**config.mk**
```make
export PLATFORM = asap7
export DESIGN_NAME = nrisc_ula_mc
export DESIGN_NICKNAME = d
export VERILOG_FILES = /design/src/rtl/nrisc_ula_mc.sv
export SDC_FILE = /design/constraint.sdc
export NUM_CORES = 1
export LEC_CHECK = 0
export BUFFER_PORTS_ARGS = -buffer_cell BUFx2_ASAP7_75t_R
export CELL_PAD_IN_SITES_DETAIL_PLACEMENT = 1
export CELL_PAD_IN_SITES_GLOBAL_PLACEMENT = 1
export CORE_ASPECT_RATIO = 0.6
export CORE_UTILIZATION = 50
export CORNER = WC
export CTS_BUF_LIST = BUFx4_ASAP7_75t_R
export DETAILED_ROUTE_END_ITERATION = 10
export GPL_TIMING_DRIVEN = 0
export PLACE_DENSITY = 0.95
export SLEW_MARGIN = 20
export SYNTH_ARGS = -nofsm -noshare
export SYNTH_HDL_FRONTEND = slang
export SYNTH_SLANG_ARGS = --single-unit
```
**constraint.sdc**
```tcl
# times in ps, capacitances in fF
create_clock -name clk -period 1710 [get_ports clk]
set_input_delay 427.5 -clock clk [delete_from_list [all_inputs] [get_ports clk]]
set_output_delay 427.5 -clock clk [all_outputs]
set_load 10 [all_outputs]
```
**src/rtl/nrisc_ula_mc.sv**
```systemverilog
// nrisc_ula_mc: multi-cycle NRISC ALU with start/busy/done handshake and registered result/flags.
// Iterative MUL/MULH/DIVU/REMU engines are built only when NRISC_ULA_MULDIV_EN is defined.
module nrisc_ula_mc #(
  parameter int TAM = 16
) (
  input  logic           clk,
  input  logic           rst,
  input  logic [TAM-1:0] ULA_A,
  input  logic [TAM-1:0] ULA_B,
  input  logic [3:0]     ULA_ctrl,
  input  logic           ULA_start,
  output logic           ULA_busy,
  output logic           ULA_done,
  output logic [TAM-1:0] ULA_OUT,
  output logic [2:0]     ULA_flags
);
  localparam int SHW = $clog2(TAM);

  logic [SHW-1:0] sh;
  logic [TAM:0]   shl_t, shr_t, sar_t;
  logic [TAM-1:0] rol_res, sc_res;
  logic           sc_c;
  logic [2:0]     sc_flags;
  logic           accept, muldiv_issue;
  logic [TAM-1:0] out_q, out_d;
  logic [2:0]     flags_q, flags_d;
  logic           done_q, done_d;

  // Shifts run on a one-bit-wider word so the last bit shifted out lands in a fixed position.
  assign sh      = ULA_B[SHW-1:0];
  assign shl_t   = {1'b0, ULA_A} << sh;
  assign shr_t   = {ULA_A, 1'b0} >> sh;
  assign sar_t   = $unsigned($signed({ULA_A, 1'b0}) >>> sh);
  assign rol_res = (ULA_A << sh) | (ULA_A >> (TAM - int'(sh)));

  always_comb begin
    sc_res = '0;
    sc_c   = 1'b0;
    case (ULA_ctrl)
      4'h0:       {sc_c, sc_res} = {1'b0, ULA_A} + {1'b0, ULA_B};
      4'h1, 4'hE: {sc_c, sc_res} = {1'b0, ULA_A} - {1'b0, ULA_B};
      4'h2:       sc_res = ULA_A & ULA_B;
      4'h3:       sc_res = ULA_A | ULA_B;
      4'h4:       sc_res = ULA_A ^ ULA_B;
      4'h5:       sc_res = ~ULA_A;
      4'h6:       {sc_c, sc_res} = shl_t;
      4'h7:       {sc_res, sc_c} = shr_t;
      4'h8:       {sc_res, sc_c} = sar_t;
      4'h9:       begin sc_res = rol_res; sc_c = rol_res[0]; end
      4'hF:       sc_res = ULA_B;
      default:    ;
    endcase
  end

  assign sc_flags = {sc_c, sc_res[TAM-1], sc_res == '0};

`ifdef NRISC_ULA_MULDIV_EN
  typedef enum logic [1:0] {S_IDLE, S_MUL, S_DIV} state_e;
  state_e           state_q, state_d;
  logic [SHW:0]     cnt_q, cnt_d;
  logic [TAM-1:0]   opnd_q, opnd_d;
  logic             hi_q, hi_d;
  logic [2*TAM-1:0] prod_q, prod_d, prod_step;
  logic [TAM-1:0]   quo_q, quo_d, quo_step, rem_q, rem_d, rem_step;
  logic [TAM:0]     mul_sum, div_r, div_diff;
  logic             is_mul, is_div, fin, eng_c;
  logic [TAM-1:0]   eng_res;

  assign is_mul       = (ULA_ctrl[3:1] == 3'b101);
  assign is_div       = (ULA_ctrl[3:1] == 3'b110);
  assign accept       = ULA_start && (state_q == S_IDLE);
  assign muldiv_issue = is_mul || is_div;
  assign fin          = (state_q != S_IDLE) && (cnt_q == (SHW+1)'(1));

  // Shift-add: multiplier sits in the low half and is consumed LSB first.
  assign mul_sum   = {1'b0, prod_q[2*TAM-1:TAM]} + {1'b0, opnd_q};
  assign prod_step = prod_q[0] ? {mul_sum, prod_q[TAM-1:1]} : {1'b0, prod_q[2*TAM-1:1]};

  // Restoring division; a divisor of zero always "fits", giving all-ones quotient and rem = A.
  assign div_r    = {rem_q, quo_q[TAM-1]};
  assign div_diff = div_r - {1'b0, opnd_q};
  assign quo_step = {quo_q[TAM-2:0], ~div_diff[TAM]};
  assign rem_step = div_diff[TAM] ? div_r[TAM-1:0] : div_diff[TAM-1:0];

  always_comb begin
    eng_res = '0;
    eng_c   = 1'b0;
    if (state_q == S_MUL) begin
      eng_res = hi_q ? prod_step[2*TAM-1:TAM] : prod_step[TAM-1:0];
      eng_c   = |prod_step[2*TAM-1:TAM];
    end else if (state_q == S_DIV) begin
      eng_res = hi_q ? rem_step : quo_step;
      eng_c   = (opnd_q == '0);
    end
  end

  always_ff @(posedge clk or negedge rst) begin
    if (!rst) state_q <= S_IDLE;
    else      state_q <= state_d;
  end

  always_comb begin
    state_d = state_q;
    case (state_q)
      S_IDLE:  if (accept && is_mul) state_d = S_MUL;
               else if (accept && is_div) state_d = S_DIV;
      default: if (fin) state_d = S_IDLE;
    endcase
  end

  always_comb begin
    ULA_busy = (state_q != S_IDLE);
  end

  always_comb begin
    cnt_d  = cnt_q;
    opnd_d = opnd_q;
    hi_d   = hi_q;
    prod_d = prod_q;
    quo_d  = quo_q;
    rem_d  = rem_q;
    if (accept) begin
      cnt_d  = (SHW+1)'(TAM);
      opnd_d = is_div ? ULA_B : ULA_A;
      hi_d   = ULA_ctrl[0];
      prod_d = {{TAM{1'b0}}, ULA_B};
      quo_d  = ULA_A;
      rem_d  = '0;
    end else if (state_q != S_IDLE) begin
      cnt_d  = cnt_q - 1'b1;
      prod_d = prod_step;
      quo_d  = quo_step;
      rem_d  = rem_step;
    end
  end

  always_ff @(posedge clk or negedge rst) begin
    if (!rst) begin
      cnt_q  <= '0;
      opnd_q <= '0;
      hi_q   <= 1'b0;
      prod_q <= '0;
      quo_q  <= '0;
      rem_q  <= '0;
    end else begin
      cnt_q  <= cnt_d;
      opnd_q <= opnd_d;
      hi_q   <= hi_d;
      prod_q <= prod_d;
      quo_q  <= quo_d;
      rem_q  <= rem_d;
    end
  end
`else
  assign accept       = ULA_start;
  assign muldiv_issue = 1'b0;
  assign ULA_busy     = 1'b0;
`endif

  always_comb begin
    out_d   = out_q;
    flags_d = flags_q;
    done_d  = 1'b0;
    if (accept && !muldiv_issue) begin
      if (ULA_ctrl != 4'hE) out_d = sc_res;
      flags_d = sc_flags;
      done_d  = 1'b1;
    end
`ifdef NRISC_ULA_MULDIV_EN
    if (fin) begin
      out_d   = eng_res;
      flags_d = {eng_c, eng_res[TAM-1], eng_res == '0};
      done_d  = 1'b1;
    end
`endif
  end

  always_ff @(posedge clk or negedge rst) begin
    if (!rst) begin
      out_q   <= '0;
      flags_q <= 3'b000;
      done_q  <= 1'b0;
    end else begin
      out_q   <= out_d;
      flags_q <= flags_d;
      done_q  <= done_d;
    end
  end

  assign ULA_OUT   = out_q;
  assign ULA_flags = flags_q;
  assign ULA_done  = done_q;
endmodule

```
==> key figures <==
Layout
  • Share of cells above drive strength 1: 0.439
  • Nets: 1083
  • Area grow syn2layout: 6.29%
  • Final core utilization: 0.543
  • Area of the multi-input gates: about 87 um^2
  • Most frequent cells in the layout: 114 x BUFx2, 96 x AO21x1, 80 x NAND2x1
  • Most common cell after layout, fill and taps aside: BUFx2
  • Layout filler cell count: around 1600
  • Sequential Area: between 7 and 8 um^2
  • Antenna Cells: 0

STA
  • Least-Margin Pin Slew: 184 ps
  • Slew Viols, Final: 0
  • Post-route clock period utilization: 0.613
  • Setup tns final: 0 ps
  • Fmax: between 900 and 1000 MHz
  • RSZ-0062 raised after global routing: no
  • Clk_skew: 0 ps
  • Rel. slew slack: 0.425
  • Setup Viol. Count Final: 0
  • Hold Vio Cnt, Final: 0
  • Crit path time final: about 1000 ps
  • Worst hold margin: between 80 and 90 ps

GRT
  • Pin count of the biggest net entering global routing: 21
  • First-pass GRT wire length: 5.98 mm
  • Vias in the first global route: roughly 10000
  • Tot GR Track Use: 0.175
  • GRT overflow: 0

Synthesis
  • Synth async-reset ratio: 1.00
  • Cell Area, Synth: around 110 um^2
  • Synth top area share: 0.0793
  • Avg Inst Size Synth: roughly 0.11 um^2
  • Sequential element share of the synthesized area: 0.0716
  • Top_reg_cell synth: DFFASRHQNx1
  • Ys Warns: 1
  • Mapped Cells: around 1000
  • Yosys top cell by area: AO21x1
  • Synth cell types: between 50 and 60
  • Post-synthesis register bit count: 20
  • Synth area leaders: AO21x1 7.9%, OA211x2 7.5%, DFFASRHQNx1 7.2%, OA21x2 6.8%, NAND2x1 6.6%

Floorplanning
  • Row count: between 40 and 50
  • Starting density of the core: 0.511
  • DIE WIDTH: about 21 um
  • Core Region: between 200 and 250 um^2
  • Die area: 276 um^2
  • Ports: 60
  • Die Ht: approximately 13 um

Route
  • Top sig layer: M6
  • Via density: between 10 and 15
  • M3 wire len: about 1.6 mm
  • Antenna Nets Post-Route: 0
  • DRC Markers: 0
  • Avg WL per Cell: ~3.7 um
  • Via count: approximately 12000
  • Initial DRC Count: roughly 380
  • Final WL: approximately 4.2 mm
  • Drt pass-1 iters: 4
  • M4 routed WL: around 1.1 mm
  • Wl on M2: between 1 and 1.5 mm

Clocking
  • Total CTS buffers: 3
  • Clock latency on the worst-skew pair: just under 80 ps
  • Clk pin slew, worst setup/hold paths: 32 ps
  • # Post-CTS Setup Buffers: 0
  • Root Buffer: BUFx4
  • Resized Gates After CTS: 0
  • Clock tree sinks: 20
  • H-Tree Depth: 1
  • Max Buffers Root-to-Sink: 2
  • Hold_buf cts: 0
  • CTS tree: built

Power
  • Power per cell area: just over 800 mW/mm^2
  • Leak Pwr: between 1000 and 1500 nW
  • Worst vdd ir: approximately 0.00053 V

Critical path
  • Slowest stage delay, CP: 76 ps
  • Worst Path Required: 1782 ps
  • CP Capture Type: register
  • Worst path cell trace: BUFx2 -> BUFx4f -> BUFx4f -> BUFx3 -> AND2x2 -> FAx1 -> AO21x1 -> AOI221x1 -> OR3x1 -> OA211x2 -> OA211x2 -> OA211x2 -> AND4x1 -> AO31x2
  • Slowest cell on the critical path: OR3x1
  • Most common cell on crit path: OA211x2
  • Critical path type: input pin to register
  • Crit-path leading delay family: compound AO/OA/AOI/OAI gates
  • Critical Path Start Type: input pin
  • Buf+Inv Stages, Crit Path: 4
  • WP data arrival: between 1000 and 1500 ps
  • Maximum fanout along the worst path: 10

Outcome
  • Status: completed

Place
  • # port buffers: 43
  • Dpl hpwl: 3.44 mm
  • Final GP Congestion: between 0.7 and 0.8

Min path
  • Worst hold path type: register to register

Job
  • Max-cap viol count: 0
[cell usage after synthesis, types with 27 or more instances]
master,n
AO21x1,96
NAND2x1,80
BUFx2,71
OA21x2,71
INVx1,70
OA211x2,68
AND2x2,46
OR3x1,45
AND3x1,35
OR2x2,33
OAI21x1,28
MAJx2,27
NOR2x1,27
[path summary, 6_finish.rpt]
| check | to | slack [ps] | cells past startpoint | from |
|---|---|---|---|---|
| max in group asynchronous | ULA_OUT[6]$_DFFE_PN0P_ | 1308 | 1 | rst |
| setup reg to reg | ULA_OUT[5]$_DFFE_PN0P_ | 1507 | 3 | ULA_OUT[5]$_DFFE_PN0P_ |
| hold / removal | ULA_OUT[11]$_DFFE_PN0P_ | 90 | 1 | ULA_OUT[11]$_DFFE_PN0P_ |
| min in group asynchronous | ULA_flags[2]$_DFFE_PN0P_ | 366 | 1 | rst |
| setup / recovery | ULA_flags[0]$_DFFE_PN0P_ | 662 | 14 | ULA_B[0] |
| hold reg to reg | ULA_OUT[11]$_DFFE_PN0P_ | 90 | 1 | ULA_OUT[11]$_DFFE_PN0P_ |
[metal layers]
layer  GRT usage  vias up
M7             0        -
M6       0.00666        0
M5        0.0136       27
M3         0.292     1589
M1             -     3751
M2         0.416     5988
M4         0.139      186
[worst reg2reg max path: stages, from the launching register on]
cell and delay (ps):
DFFASRHQNx1 93, INVx1 26, AO21x1 29, OA21x2 33
[cell type report]
class                      count  area share
clock buffer                   3     0.00272
buffer                        97      0.0703
timing repair buffer          43      0.0278
multi-input combinational    785       0.775
inverter                      71      0.0278
tie                           21     0.00816
tap                           82      0.0212
sequential                    20      0.0673
[where the power goes]
part | switching (mW) | internal (mW) | leakage (nW)
clock network | 0.00342 | 0.00249 | 4.95
logic | 0.0426 | 0.0289 | 1120
registers | 0.000594 | 0.0114 | 49.4
[metrics by stage]
stage	setup WS, ps	cells	power (mW)	area, um^2
2_1_floorplan	707	994	0.0699	107
3_3_place_gp	603	1119	0.0815	112
3_5_place_dp	593	1119	0.0827	112
4_1_cts	676	1122	0.0887	113
5_1_grt	653	1122	0.0922	113
6_report	662	1122	0.0906	113
[sequential cells by signal, indices dropped and copies added (netlist names)]
name and count:
ULA_flags 3, ULA_done 1, ULA_OUT 16
[cell families (layout without fill, tap and decap cells)]
logic type,after synthesis,count (layout),synth area share
AO/OA/AOI/OAI,396,396,0.450
XOR/XNOR,27,27,0.0410
adder cells (fa/ha/maj),29,29,0.0373
buffers and inverters,168,214,0.104
flip-flops,20,20,0.0716
other,2,21,0.000826
AND/OR/NAND/NOR,333,333,0.295
No activity file was read; power rests on OpenSTA's default activity.
